===== src/rtl/controlador_irrigacao_if.sv =====
// Mode/timer link between the irrigation sequencer (master) and the
// countdown timer (slave): mode requests out, expiry flag back.
interface controlador_irrigacao_if;
    logic aspersao;
    logic gotejamento;
    logic tempoZerado;

    modport master (output aspersao, output gotejamento, input tempoZerado);
    modport slave  (input aspersao, input gotejamento, output tempoZerado);
endinterface


===== src/rtl/controlador_irrigacao.sv =====
// Irrigation sequencer: filters the soil-dryness sensor, decodes the tank
// level, picks sprinkler or drip mode, drives the timer mode lines, valves
// and pump, rests between cycles and raises an alarm on faults.
module controlador_irrigacao #(
    parameter int unsigned FILTRO_SEG   = 3,
    parameter int unsigned REPOUSO_SEG  = 60,
    parameter int unsigned WATCHDOG_SEG = 1900
) (
    input  logic                   clock,
    input  logic                   resetN,
    input  logic                   umSegundo,
    input  logic                   soloSeco,
    input  logic [2:0]             nivelDagua,
    input  logic                   reconhecer,
    controlador_irrigacao_if.master tmr,
    output logic                   valvulaAspersor,
    output logic                   valvulaGotejador,
    output logic                   bomba,
    output logic                   alarme,
    output logic [2:0]             estado
);

    typedef enum logic [2:0] {
        OCIOSO      = 3'd0,
        VERIFICA    = 3'd1,
        ASPERSAO    = 3'd2,
        GOTEJAMENTO = 3'd3,
        REPOUSO     = 3'd4,
        ALARME      = 3'd5
    } estado_t;

    localparam logic [3:0]  FILTRO_MAX   = 4'(FILTRO_SEG);
    localparam logic [7:0]  REPOUSO_MAX  = 8'(REPOUSO_SEG);
    localparam logic [10:0] WATCHDOG_MAX = 11'(WATCHDOG_SEG);

    estado_t     r_estado;
    estado_t     w_prox;
    logic [3:0]  r_filtro;
    logic [7:0]  r_repouso;
    logic [10:0] r_watchdog;
    logic        r_armado;
    logic        r_aspersao;
    logic        r_gotejamento;
    logic        r_valvulaAspersor;
    logic        r_valvulaGotejador;
    logic        r_bomba;
    logic        r_alarme;

    logic w_vazio;
    logic w_baixo;
    logic w_medio;
    logic w_cheio;
    logic w_falha;
    logic w_nivelRuim;
    logic w_secoEstavel;
    logic w_irrigando;
    logic w_entraIrrigacao;
    logic w_entraRepouso;

    // Tank level decode (thermometer code; any other pattern is a sensor fault)
    always_comb begin
        w_vazio     = (nivelDagua == 3'b000);
        w_baixo     = (nivelDagua == 3'b001);
        w_medio     = (nivelDagua == 3'b011);
        w_cheio     = (nivelDagua == 3'b111);
        w_falha     = !(w_vazio || w_baixo || w_medio || w_cheio);
        w_nivelRuim = w_vazio || w_falha;
    end

    assign w_secoEstavel    = (r_filtro == FILTRO_MAX);
    assign w_irrigando      = (r_estado == ASPERSAO) || (r_estado == GOTEJAMENTO);
    assign w_entraIrrigacao = ((w_prox == ASPERSAO) || (w_prox == GOTEJAMENTO)) &&
                              (w_prox != r_estado);
    assign w_entraRepouso   = (w_prox == REPOUSO) && (r_estado != REPOUSO);

    // Next-state selection
    always_comb begin
        w_prox = r_estado;
        case (r_estado)
            OCIOSO: begin
                if (w_nivelRuim)        w_prox = ALARME;
                else if (w_secoEstavel) w_prox = VERIFICA;
            end
            VERIFICA: begin
                if (w_medio || w_cheio) w_prox = ASPERSAO;
                else if (w_baixo)       w_prox = GOTEJAMENTO;
                else                    w_prox = ALARME;
            end
            ASPERSAO, GOTEJAMENTO: begin
                if (w_nivelRuim)                          w_prox = ALARME;
                else if (r_watchdog == WATCHDOG_MAX)      w_prox = ALARME;
                else if (r_armado && tmr.tempoZerado)     w_prox = REPOUSO;
            end
            REPOUSO: begin
                if (w_nivelRuim)                    w_prox = ALARME;
                else if (r_repouso == REPOUSO_MAX)  w_prox = OCIOSO;
            end
            ALARME: begin
                if (reconhecer && !w_nivelRuim) w_prox = OCIOSO;
            end
            default: w_prox = OCIOSO;
        endcase
    end

    // State register and outputs; outputs are registered from the next state
    // so they change on the same edge as estado
    always_ff @(posedge clock or negedge resetN) begin
        if (!resetN) begin
            r_estado           <= OCIOSO;
            r_aspersao         <= 1'b0;
            r_gotejamento      <= 1'b0;
            r_valvulaAspersor  <= 1'b0;
            r_valvulaGotejador <= 1'b0;
            r_bomba            <= 1'b0;
            r_alarme           <= 1'b0;
        end else begin
            r_estado           <= w_prox;
            r_aspersao         <= (w_prox == ASPERSAO);
            r_gotejamento      <= (w_prox == GOTEJAMENTO);
            r_valvulaAspersor  <= (w_prox == ASPERSAO);
            r_valvulaGotejador <= (w_prox == GOTEJAMENTO);
            r_bomba            <= (w_prox == ASPERSAO);
            r_alarme           <= (w_prox == ALARME);
        end
    end

    // Dry-soil filter: counts consecutive ticks, saturating at FILTRO_SEG
    always_ff @(posedge clock or negedge resetN) begin
        if (!resetN) begin
            r_filtro <= '0;
        end else if (!soloSeco || w_entraRepouso) begin
            r_filtro <= '0;
        end else if (umSegundo && (r_filtro != FILTRO_MAX)) begin
            r_filtro <= r_filtro + 4'd1;
        end
    end

    // Watchdog: ticks spent in an irrigation state, saturating at WATCHDOG_SEG
    always_ff @(posedge clock or negedge resetN) begin
        if (!resetN) begin
            r_watchdog <= '0;
        end else if (w_entraIrrigacao) begin
            r_watchdog <= '0;
        end else if (w_irrigando && umSegundo && (r_watchdog != WATCHDOG_MAX)) begin
            r_watchdog <= r_watchdog + 11'd1;
        end
    end

    // Arm flag: tempoZerado only qualifies after the timer has left 00:00 once
    always_ff @(posedge clock or negedge resetN) begin
        if (!resetN) begin
            r_armado <= 1'b0;
        end else if (w_entraIrrigacao) begin
            r_armado <= 1'b0;
        end else if (w_irrigando && !tmr.tempoZerado) begin
            r_armado <= 1'b1;
        end
    end

    // Rest interval counter, saturating at REPOUSO_SEG
    always_ff @(posedge clock or negedge resetN) begin
        if (!resetN) begin
            r_repouso <= '0;
        end else if (w_entraRepouso) begin
            r_repouso <= '0;
        end else if ((r_estado == REPOUSO) && umSegundo && (r_repouso != REPOUSO_MAX)) begin
            r_repouso <= r_repouso + 8'd1;
        end
    end

    assign tmr.aspersao     = r_aspersao;
    assign tmr.gotejamento  = r_gotejamento;
    assign valvulaAspersor  = r_valvulaAspersor;
    assign valvulaGotejador = r_valvulaGotejador;
    assign bomba            = r_bomba;
    assign alarme           = r_alarme;
    assign estado           = r_estado;

endmodule

===== src/flat_wrapper.sv =====
// flat-port wrapper written by rule: the top's interface ports become plain ports
module controlador_irrigacao_flat 
#(
    parameter int unsigned FILTRO_SEG   = 3,
    parameter int unsigned REPOUSO_SEG  = 60,
    parameter int unsigned WATCHDOG_SEG = 1900
)
  (clock, resetN, umSegundo, soloSeco, nivelDagua, reconhecer, valvulaAspersor, valvulaGotejador, bomba, alarme, estado, tmr_aspersao, tmr_gotejamento, tmr_tempoZerado);
  controlador_irrigacao_if tmr_i ();
  input  logic clock;
  input  logic resetN;
  input  logic umSegundo;
  input  logic soloSeco;
  input  logic [2:0] nivelDagua;
  input  logic reconhecer;
  output logic valvulaAspersor;
  output logic valvulaGotejador;
  output logic bomba;
  output logic alarme;
  output logic [2:0] estado;
  output wire logic [$bits(tmr_i.aspersao)-1:0] tmr_aspersao;
  output wire logic [$bits(tmr_i.gotejamento)-1:0] tmr_gotejamento;
  input wire logic [$bits(tmr_i.tempoZerado)-1:0] tmr_tempoZerado;
  assign tmr_aspersao = tmr_i.aspersao;
  assign tmr_gotejamento = tmr_i.gotejamento;
  assign tmr_i.tempoZerado = tmr_tempoZerado;
  controlador_irrigacao #(.FILTRO_SEG(FILTRO_SEG), .REPOUSO_SEG(REPOUSO_SEG), .WATCHDOG_SEG(WATCHDOG_SEG)) u_core (.clock(clock), .resetN(resetN), .umSegundo(umSegundo), .soloSeco(soloSeco), .nivelDagua(nivelDagua), .reconhecer(reconhecer), .tmr(tmr_i), .valvulaAspersor(valvulaAspersor), .valvulaGotejador(valvulaGotejador), .bomba(bomba), .alarme(alarme), .estado(estado));
endmodule

===== config.mk =====
export PLATFORM = ihp-sg13g2
export DESIGN_NAME = controlador_irrigacao_flat
export DESIGN_NICKNAME = d
export VERILOG_FILES = /design/src/rtl/controlador_irrigacao_if.sv /design/src/rtl/controlador_irrigacao.sv /design/src/flat_wrapper.sv
export SDC_FILE = /design/constraint.sdc
export NUM_CORES = 1
export LEC_CHECK = 0
export BUFFER_PORTS_ARGS = -buffer_cell sg13g2_buf_2
export CORE_MARGIN = 25
export CORE_UTILIZATION = 58
export CTS_CLUSTER_DIAMETER = 50
export DETAILED_ROUTE_END_ITERATION = 10
export PLACE_DENSITY = 0.79
export SYNTH_ARGS = -nofsm -noshare
export SYNTH_HDL_FRONTEND = slang
export SYNTH_SLANG_ARGS = --single-unit

===== constraint.sdc =====
create_clock -name clock -period 1.59 [get_ports clock]
set_clock_uncertainty 0.05 [all_clocks]
set_input_delay 0.159 -clock clock [delete_from_list [all_inputs] [get_ports clock]]
set_output_delay 0.159 -clock clock [all_outputs]
set_load 0.005 [all_outputs]

Word-level counts from Yosys, hierarchy flattened
Cells that the tools add are included.
Widths: inputs -> output; s select.
{ "word_totals": {"elab_cells": 79, "output_inout_bits": 9, "register_bits": 30} }
{ "op_classes": {"mux": 19, "n_addsub": 3, "eq_ne": 20, "reduce_logical": 29} }
{ "op_table": {"columns": ["cell", "n"], "rows": [
  ["$mux 3", 10],
  ["$mux 11", 2],
  ["$mux 8", 2],
  ["$eq 3x2->1 const B", 5],
  ["$eq 3x3->1 const B", 5],
  ["$pmux 3 s5", 1],
  ["$add 11x1->11 const B", 1],
  ["$eq 11x11->1 const B", 1],
  ["$ne 11x11->1 const B", 1],
  ["$logic_and 1x1->1", 10],
  ["$add 8x1->8 const B", 1],
  ["$eq 8x6->1 const B", 1],
  ["$logic_or 1x1->1", 8],
  ["$mux 4", 2],
  ["$ne 8x6->1 const B", 1],
  ["$reduce_bool 2->1", 4],
  ["$eq 3x1->1 const B", 2],
  ["$logic_not 3->1", 2],
  ["$add 4x1->4 const B", 1],
  ["$eq 4x2->1 const B", 1],
  ["$logic_not 1->1", 4],
  ["$ne 4x2->1 const B", 1],
  ["$ne 3x3->1", 1],
  ["$ne 3x3->1 const B", 1],
  ["2 further kinds", 3]
]} }

Logic depth before layout (Yosys ltp)
Gate-level depths: netlist of the first run.
{ "depth": {"ltp_word": 14, "mapped_depth": 7} }

Least setup slack after synthesis of the first run
OpenSTA, ideal clock, no wires.
{ "synth_timing": {"path_kind": "flip-flop to flip-flop", "from": "register u_core.r_estado[2], in the netlist u_core.estado[2]", "to": "register u_core.r_watchdog[10]", "n_path_buf": 1, "t_required_ns": 1.415, "path_stages_with_launch": 7, "t_arrival_ns": 1.019, "period_less_slack_ns": 1.193, "setup_slack_ns": 0.397, "cell_sequence": "dfrbpq_1 -> buf_16 -> nand2b_2 -> nor4_2 -> nand4_1 -> xnor2_1 -> nor2b_1"} }
{ "synth_via": {"elab_chain_len": 8} }
{ "synth_rtl": {"columns": ["item", "line", "source"], "rows": [
  ["from (decl)", "controlador_irrigacao.sv:36", "estado_t r_estado;"],
  ["from (signal assigned)", "controlador_irrigacao.sv:117", "r_estado <= w_prox;"],
  ["$mux 3", "controlador_irrigacao.sv:92", "else if (r_armado && tmr.tempoZerado) w_prox = REPOUSO;"],
  ["$mux 3", "controlador_irrigacao.sv:91", "else if (r_watchdog == WATCHDOG_MAX) w_prox = ALARME;"],
  ["$mux 3", "controlador_irrigacao.sv:90", "if (w_nivelRuim) w_prox = ALARME;"],
  ["$pmux 3 s5", "controlador_irrigacao.sv:79", "case (r_estado)"],
  ["$eq 3x2->1", "controlador_irrigacao.sv:72", "assign w_entraIrrigacao = ((w_prox == ASPERSAO) || (w_prox == GOTEJAMENTO)) &&"],
  ["$logic_or 1x1->1", "controlador_irrigacao.sv:72", null],
  ["$logic_and 1x1->1", "controlador_irrigacao.sv:72", null],
  ["$mux 11 / $reduce_bool 2->1 (equally long branches)", null, null],
  ["to (signal assigned)", "controlador_irrigacao.sv:145", "r_watchdog <= r_watchdog + 11'd1;"],
  ["to (decl)", "controlador_irrigacao.sv:40", "logic [10:0] r_watchdog;"]
]} }
Parallel ways exist; a longest one is shown, timed or not.
A chain may end at the register's enable or synchronous reset.

Worst setup path in the final report of the first run
{ "layout_timing": {"from": "register u_core.r_estado[2], in the netlist u_core.estado[2]", "to": "register u_core.r_repouso[4]"} }
{ "layout_via": {"elab_chain_len": 7} }
{ "layout_rtl": {"columns": ["item", "line", "source"], "rows": [
  ["$mux 3", "controlador_irrigacao.sv:92", null],
  ["$mux 3", "controlador_irrigacao.sv:91", null],
  ["$mux 3", "controlador_irrigacao.sv:90", null],
  ["$pmux 3 s5", "controlador_irrigacao.sv:79", null],
  ["$eq 3x3->1", "controlador_irrigacao.sv:74", "assign w_entraRepouso = (w_prox == REPOUSO) && (r_estado != REPOUSO);"],
  ["$logic_and 1x1->1", "controlador_irrigacao.sv:74", null],
  ["$mux 8 / $reduce_bool 2->1 (equally long branches)", null, null],
  ["to (signal assigned)", "controlador_irrigacao.sv:167", "r_repouso <= r_repouso + 8'd1;"],
  ["to (decl)", "controlador_irrigacao.sv:39", "logic [7:0] r_repouso;"]
]} }
Parallel ways exist; a longest one is shown, timed or not.

==> impl_metrics.env, run 1 <==
export IMPL_start_util_pct=61.2
export IMPL_rsz0062_at_grt="false"
export IMPL_reg2reg_to="u_core.r_repouso[4]"
export IMPL_cp_depth=7
export IMPL_max_stage_delay_ns=0.34
export IMPL_die_h_um=121
export IMPL_internal_power_mw=1.42
export IMPL_pwr_share_clk_pct=21.4
export IMPL_crit_arrival_ns=1.48
export IMPL_clk_pin_slew_ns=0.04
export IMPL_grt_max_degree=9
export IMPL_multiInputGateArea_sq_mm=0.00129
export IMPL_synth_cell_types=30
export IMPL_cts_buffer_depth=2
export IMPL_netSwitchingPower_uw=345
export IMPL_yosys_warnings=1
export IMPL_viasPerCell=6.15
export IMPL_wl_metal3_um=1820
export IMPL_num_rows=18
export IMPL_vias=1280
export IMPL_post_route_min_period_ns=1.43
export IMPL_cts_buffers=9
export IMPL_cp_end_kind="flop"
export IMPL_worst_slew_pin_slew_ns=0.353
export IMPL_vdd_drop_max_mv=7.02
export IMPL_die_area_sq_mm=0.0147
export IMPL_port_buffers=17
export IMPL_critPathTopFamily="simple AND/OR/NAND/NOR gates"
export IMPL_fin_crit_sh_pct=90.1
export IMPL_hold_path_class="input port to flop"
export IMPL_rrSetupSlack_ns=0.16
export IMPL_start_kind="flop"
export IMPL_leakage_nw=112
export IMPL_nWellTaps=0
export IMPL_cpMostUsedCell="buf_1"
export IMPL_synthCells=177
export IMPL_wirelength_metal2_um=2790
export IMPL_timing_rr_start="u_core.estado[2]"
export IMPL_area_growth_syn_to_layout_pct=8.65
export IMPL_drc=0
export IMPL_htreeDepth=3
export IMPL_crit_required_ns=1.64
export IMPL_slew_headroom_pct=85.9
export IMPL_drv_cap=0
export IMPL_hold_depth=3
export IMPL_reg2reg_depth=7
export IMPL_worstPathCellList="buf_1 -> inv_1 -> nand3_1 -> a22oi_1 -> nor4_2 -> buf_1 -> nor2_1"
export IMPL_slowest_stage="nor4_2"
export IMPL_power_density_mw_per_mm2=554
export IMPL_syn_area_sq_mm=0.00294
export IMPL_grt_overflow=0
export IMPL_cts_hold_buf=0
export IMPL_drive_above_1_share_pct=14.4
export IMPL_grtUsageTotal_pct=5.06
export IMPL_power_mw=1.77
export IMPL_routed_wl_um=4820
export IMPL_synth_seq_area_share_pct=50.0
export IMPL_min_from="soloSeco"
export IMPL_drv_fanout=0
export IMPL_cts_setup_buffers=0
export IMPL_hold_ws_ns=0.100
export IMPL_fmax_mhz=698
export IMPL_finalHoldViolations=0
export IMPL_gp_congestion=0.519
export IMPL_swShare_pct=19.5
export IMPL_clk_latency_ns=0.22
export IMPL_maxSlewViolCount=0
export IMPL_dp_hpwl_um=3840
export IMPL_cts_tree="built"
export IMPL_route_metal4_wl_um=214
export IMPL_p_seq_share_pct=66.3
export IMPL_grt_pass1_vias=1260
export IMPL_ioPinCount=18
export IMPL_placed_cell_area_sq_mm=0.00305
export IMPL_cts_resized=0
export IMPL_fin_area_sq_mm=0.00319
export IMPL_hold_end="u_core.r_filtro[2]"
export IMPL_syn_nets=186
export IMPL_chipWidth_um=121
export IMPL_coreArea_sq_mm=0.00480
export IMPL_crit_fanout=8
export IMPL_nets=217
export IMPL_avgSynthCellArea_sq_um=16.6
export IMPL_cts_sinks=30
export IMPL_drt_iter0_drc=41
export IMPL_grt_pass1_wl_um=7810
export IMPL_p_comb_share_pct=12.2
export IMPL_cts_root_buf="buf_4"
export IMPL_seqCellArea_sq_mm=0.00147
export IMPL_crit_type="flop to flop"
export IMPL_status="completed"
export IMPL_setup_viol=0
export IMPL_cp_buffers_inverters=3
export IMPL_ant_nets=0
export IMPL_timing_setup_tns_ns=0
export IMPL_utilization_pct=66.5
export IMPL_firstDrtPassIters=4
export IMPL_antenna_found_initial=0
export IMPL_ys_ff_latch=30
export IMPL_routedWlPerCell_um=23.2
export IMPL_insertedDiodeCount=0
export IMPL_n_fill_cell=249
[kinds of logic (layout without fill, tap and decap cells)]
logic type	after synthesis	count (layout)	synth area share, %
AND/OR/NAND/NOR	96	96	30.1
flip-flops	30	30	50.0
XOR/XNOR	18	18	8.89
buffers and inverters	18	49	5.99
AO/OA/AOI/OAI	15	15	4.94
[layout by cell type (no fill, tap or decap), drive strengths merged, types with 6 or more instances in the layout]
cell type  instances
dfrbpq            30
nor3              11
nand2b             9
nand2             13
buf               37
nor4               7
a21oi             11
nor2              24
inv               12
xor2              12
nand4              7
nand3             11
xnor2              6
[power groups by stage]
| stage | Clock [mW] | Combinational (mW) | Sequential [mW] |
|---|---|---|---|
| floorplan | 0 | 0.169 | 1.17 |
| global placement | 0 | 0.203 | 1.18 |
| detailed placement | 0 | 0.216 | 1.18 |
| CTS | 0.395 | 0.218 | 1.17 |
| global route | 0.424 | 0.245 | 1.18 |
| finish | 0.379 | 0.216 | 1.17 |
[how the worst max path moves through the flow]
stage,startpoint,endpoint,slack [ns]
after floorplan,u_core.estado[2],u_core.r_watchdog[10],0.40
after global placement,u_core.estado[2],u_core.r_watchdog[10],0.25
after detailed placement,u_core.estado[2],u_core.r_filtro[0],0.16
after CTS,u_core.estado[2],u_core.r_filtro[0],0.14
after global routing,u_core.estado[2],u_core.r_repouso[4],0.02
final,u_core.estado[2],u_core.r_repouso[4],0.16
[worst register-to-register path: cells and delay by family (launching register included)]
kind	cells	stage delay [ns]
AOI/OAI and AO/OA	1	0.10
DFF	1	0.24
and+or+nand+nor	3	0.47
buffers and inverters	3	0.46
[through the flow]
stage	instances	setup WS [ns]
final	208	0.158
after global routing	208	0.0212
after CTS	208	0.141
after detailed placement	197	0.163
after global placement	197	0.254
after floorplan	177	0.397
[synthesized netlist by cell type (all sizes together)]
cell type,number,area (sq um)
nor2b,4,36.3
nand2,13,94.3
inv,10,54.4
nor2,24,174
o21ai,1,9.07
a22oi,2,21.7
nand4,7,76.2
xnor2,6,87.1
nor3,11,107
nand2b,9,87.1
buf,8,122
nor4,7,98.0
nand3,11,99.8
or4,1,14.5
a221oi,1,14.5
nand3b,1,12.7
and4,1,14.5
a21oi,11,99.8
xor2,12,174
and2,3,27.2
or2,2,18.1
or3,2,25.4
dfrbpq,30,1470
[flip-flops by register name (all words and copies together) (netlist names)]
name	cells
u_core.alarme	1
u_core.estado	3
u_core.r_armado	1
u_core.r_filtro	4
u_core.r_repouso	8
u_core.r_watchdog	11
u_core.tmr.aspersao	1
u_core.tmr.gotejamento	1
[layout make-up]
cell class                      instances  share of cell area [%]
Sequential cell                        30                    46.0
Clock buffer                            9                    4.09
Timing Repair Buffer                   28                    7.33
Inverter                               10                    1.71
Multi-Input combinational cell        129                    40.5
Clock inverter                          2                   0.341
[per-layer routing]
| metal | vias to the layer above | share of wire, % | global-route usage, % |
|---|---|---|---|
| Metal3 | 40 | 38 | 6.64 |
| Metal1 | 687 | - | - |
| Metal2 | 553 | 58 | 14.5 |
| Metal5 | - | 0 | 0 |
| Metal4 | 0 | 4.4 | 0 |
Note: power is estimated with default switching activity, not from simulation.
==> inputs of run 2 (changes only) <==
--- a/config.mk
+++ b/config.mk
@@ -11,6 +11,8 @@
 export CTS_CLUSTER_DIAMETER = 50
 export DETAILED_ROUTE_END_ITERATION = 10
 export PLACE_DENSITY = 0.79
+export RECOVER_POWER = 100
+export REMOVE_ABC_BUFFERS = 1
 export SYNTH_ARGS = -nofsm -noshare
 export SYNTH_HDL_FRONTEND = slang
 export SYNTH_SLANG_ARGS = --single-unit
==> run 2 against run 1 <==
Net effect: first-iteration DRC count is 110% higher; routed wire length down 3.7%; worst hold slack better by 0.0031 ns; final cell count unchanged; largest power group unchanged; die area is the same; final area down 0.91%; via count is 2.4% higher; clock power up 1%; setup slack lost 0.016 ns; flip-flop and latch count unchanged; core utilization is 0.60 points lower; register-to-register slack worse by 0.02 ns.
==> impl_metrics.env, run 2 (same netlist as run 1, synthesis figures left out) <==
export IMPL_drc=0
export IMPL_hold_end="u_core.r_filtro[3]"
export IMPL_ioPinCount=18
export IMPL_grtUsageTotal_pct=4.96
export IMPL_crit_required_ns=1.63
export IMPL_hold_ws_ns=0.103
export IMPL_vias=1311
export IMPL_finalHoldViolations=0
export IMPL_dp_slack_ns=0.256
export IMPL_cts_buffers=9
export IMPL_fin_crit_sh_pct=91.1
export IMPL_hold_depth=3
export IMPL_rrSetupSlack_ns=0.14
export IMPL_leakage_nw=116
export IMPL_final_common_cell="dfrbpq_1"
export IMPL_port_buffers=17
export IMPL_cts_hold_buf=0
export IMPL_cts_root_buf="buf_4"
export IMPL_power_density_mw_per_mm2=558
export IMPL_start_util_pct=61.2
export IMPL_top_regs="u_core.r_watchdog (11), u_core.r_repouso (8), u_core.r_filtro (4)"
export IMPL_timing_setup_tns_ns=0
export IMPL_fmax_mhz=690
export IMPL_ant_nets=0
export IMPL_nWellTaps=0
export IMPL_worst_slew_pin_slew_ns=0.481
export IMPL_placed_cell_area_sq_mm=0.00305
export IMPL_dp_cells=197
export IMPL_cts_sinks=30
export IMPL_vdd_drop_max_mv=4.01
export IMPL_clk_latency_ns=0.22
export IMPL_drive_above_1_share_pct=9.13
export IMPL_coreArea_sq_mm=0.00480
export IMPL_clk_pin_slew_ns=0.04
export IMPL_post_route_min_period_ns=1.45
export IMPL_antenna_found_initial=0
export IMPL_viasPerCell=6.30
export IMPL_timing_rr_start="u_core.estado[2]"
export IMPL_power_mw=1.76
export IMPL_slew_headroom_pct=80.8
export IMPL_rsz0062_at_grt="false"
export IMPL_seqCellArea_sq_mm=0.00147
export IMPL_instances_no_fill=208
export IMPL_area_growth_syn_to_layout_pct=7.66
export IMPL_grt_overflow=0
export IMPL_drv_cap=0
export IMPL_timing_final_ws_setup_ns=0.142
export IMPL_crit_fanout=7
export IMPL_cts_buffer_depth=2
export IMPL_largest_reg_flops=11
export IMPL_multiInputGateArea_sq_mm=0.00128
export IMPL_grt_pass1_wl_um=7790
export IMPL_utilization_pct=65.9
export IMPL_nets=217
export IMPL_largest_register="u_core.r_watchdog"
export IMPL_drv_fanout=0
export IMPL_final_cell_mix="dfrbpq_1, nor2_1, buf_1"
export IMPL_cts_tree="built"
export IMPL_die_area_sq_mm=0.0147
export IMPL_cp_end_kind="flop"
export IMPL_htreeDepth=3
export IMPL_insertedDiodeCount=0
export IMPL_setup_viol=0
export IMPL_cts_setup_buffers=0
export IMPL_crit_arrival_ns=1.49
export IMPL_reg2reg_depth=5
export IMPL_gp_congestion=0.489
export IMPL_num_rows=18
export IMPL_grt_max_degree=9
export IMPL_dp_hpwl_um=3670
export IMPL_n_fill_cell=240
export IMPL_firstDrtPassIters=4
export IMPL_maxSlewViolCount=0
export IMPL_startpoint="u_core.estado[2]"
export IMPL_routedWlPerCell_um=22.3
export IMPL_routed_wl_um=4640
export IMPL_hold_path_class="input port to flop"
export IMPL_cts_resized=0
export IMPL_chipWidth_um=121
export IMPL_reg2reg_to="u_core.r_watchdog[10]"
export IMPL_grt_pass1_vias=1267
export IMPL_die_h_um=121
export IMPL_crit_type="flop to flop"
export IMPL_status="completed"
export IMPL_drt_iter0_drc=86
export IMPL_start_kind="flop"
export IMPL_min_from="soloSeco"
export IMPL_fin_area_sq_mm=0.00316
## run 2: changes by cell type in the layout (fill, tap and decap cells not counted)
| cell | before | now |
|---|---|---|
| nor4_1 | 5 | 6 |
| nor4_2 | 2 | 1 |
| buf_2 | 17 | 7 |
| buf_1 | 11 | 21 |
## run 2: how the worst max path moves through the flow
stage,endpoint,cells past startpoint,slack [ns]
6_report,u_core.r_watchdog[10],5,0.14
5_1_grt,u_core.r_watchdog[9],5,0.05
4_1_cts,u_core.r_repouso[3],7,0.25
3_5_place_dp,u_core.r_repouso[3],7,0.26
3_3_place_gp,u_core.r_repouso[1],7,0.30
2_1_floorplan,u_core.tmr.aspersao,4,0.35
## run 2: metal layers
layer / vias up / routed length [um] / track usage [%]
Metal2: 595 / 2730 / 14.6
Metal1: 685 / - / -
Metal3: 31 / 1740 / 6.21
Metal4: 0 / 181 / 0
Metal5: - / 0 / 0
## run 2: layout make-up
cell class	count	share of cell area, %
multi-input cells	129	40.5
clock inverters	2	0.344
clock buffers	9	4.13
repair buffers	28	6.83
flip-flops and latches	30	46.5
inverters	10	1.72
## run 2: critical path, stage by stage (launching register included)
cell and delay (ns):
dfrbpq_1 0.24, nand2b_2 0.18, nor4_1 0.44, nand4_1 0.22, xnor2_1 0.10, nor2b_1 0.10
## run 2: power by group
group          switching (mW)  total [mW]  internal [mW]
clock network           0.174       0.384          0.210
registers              0.0554        1.18           1.12
logic                   0.116       0.205         0.0890
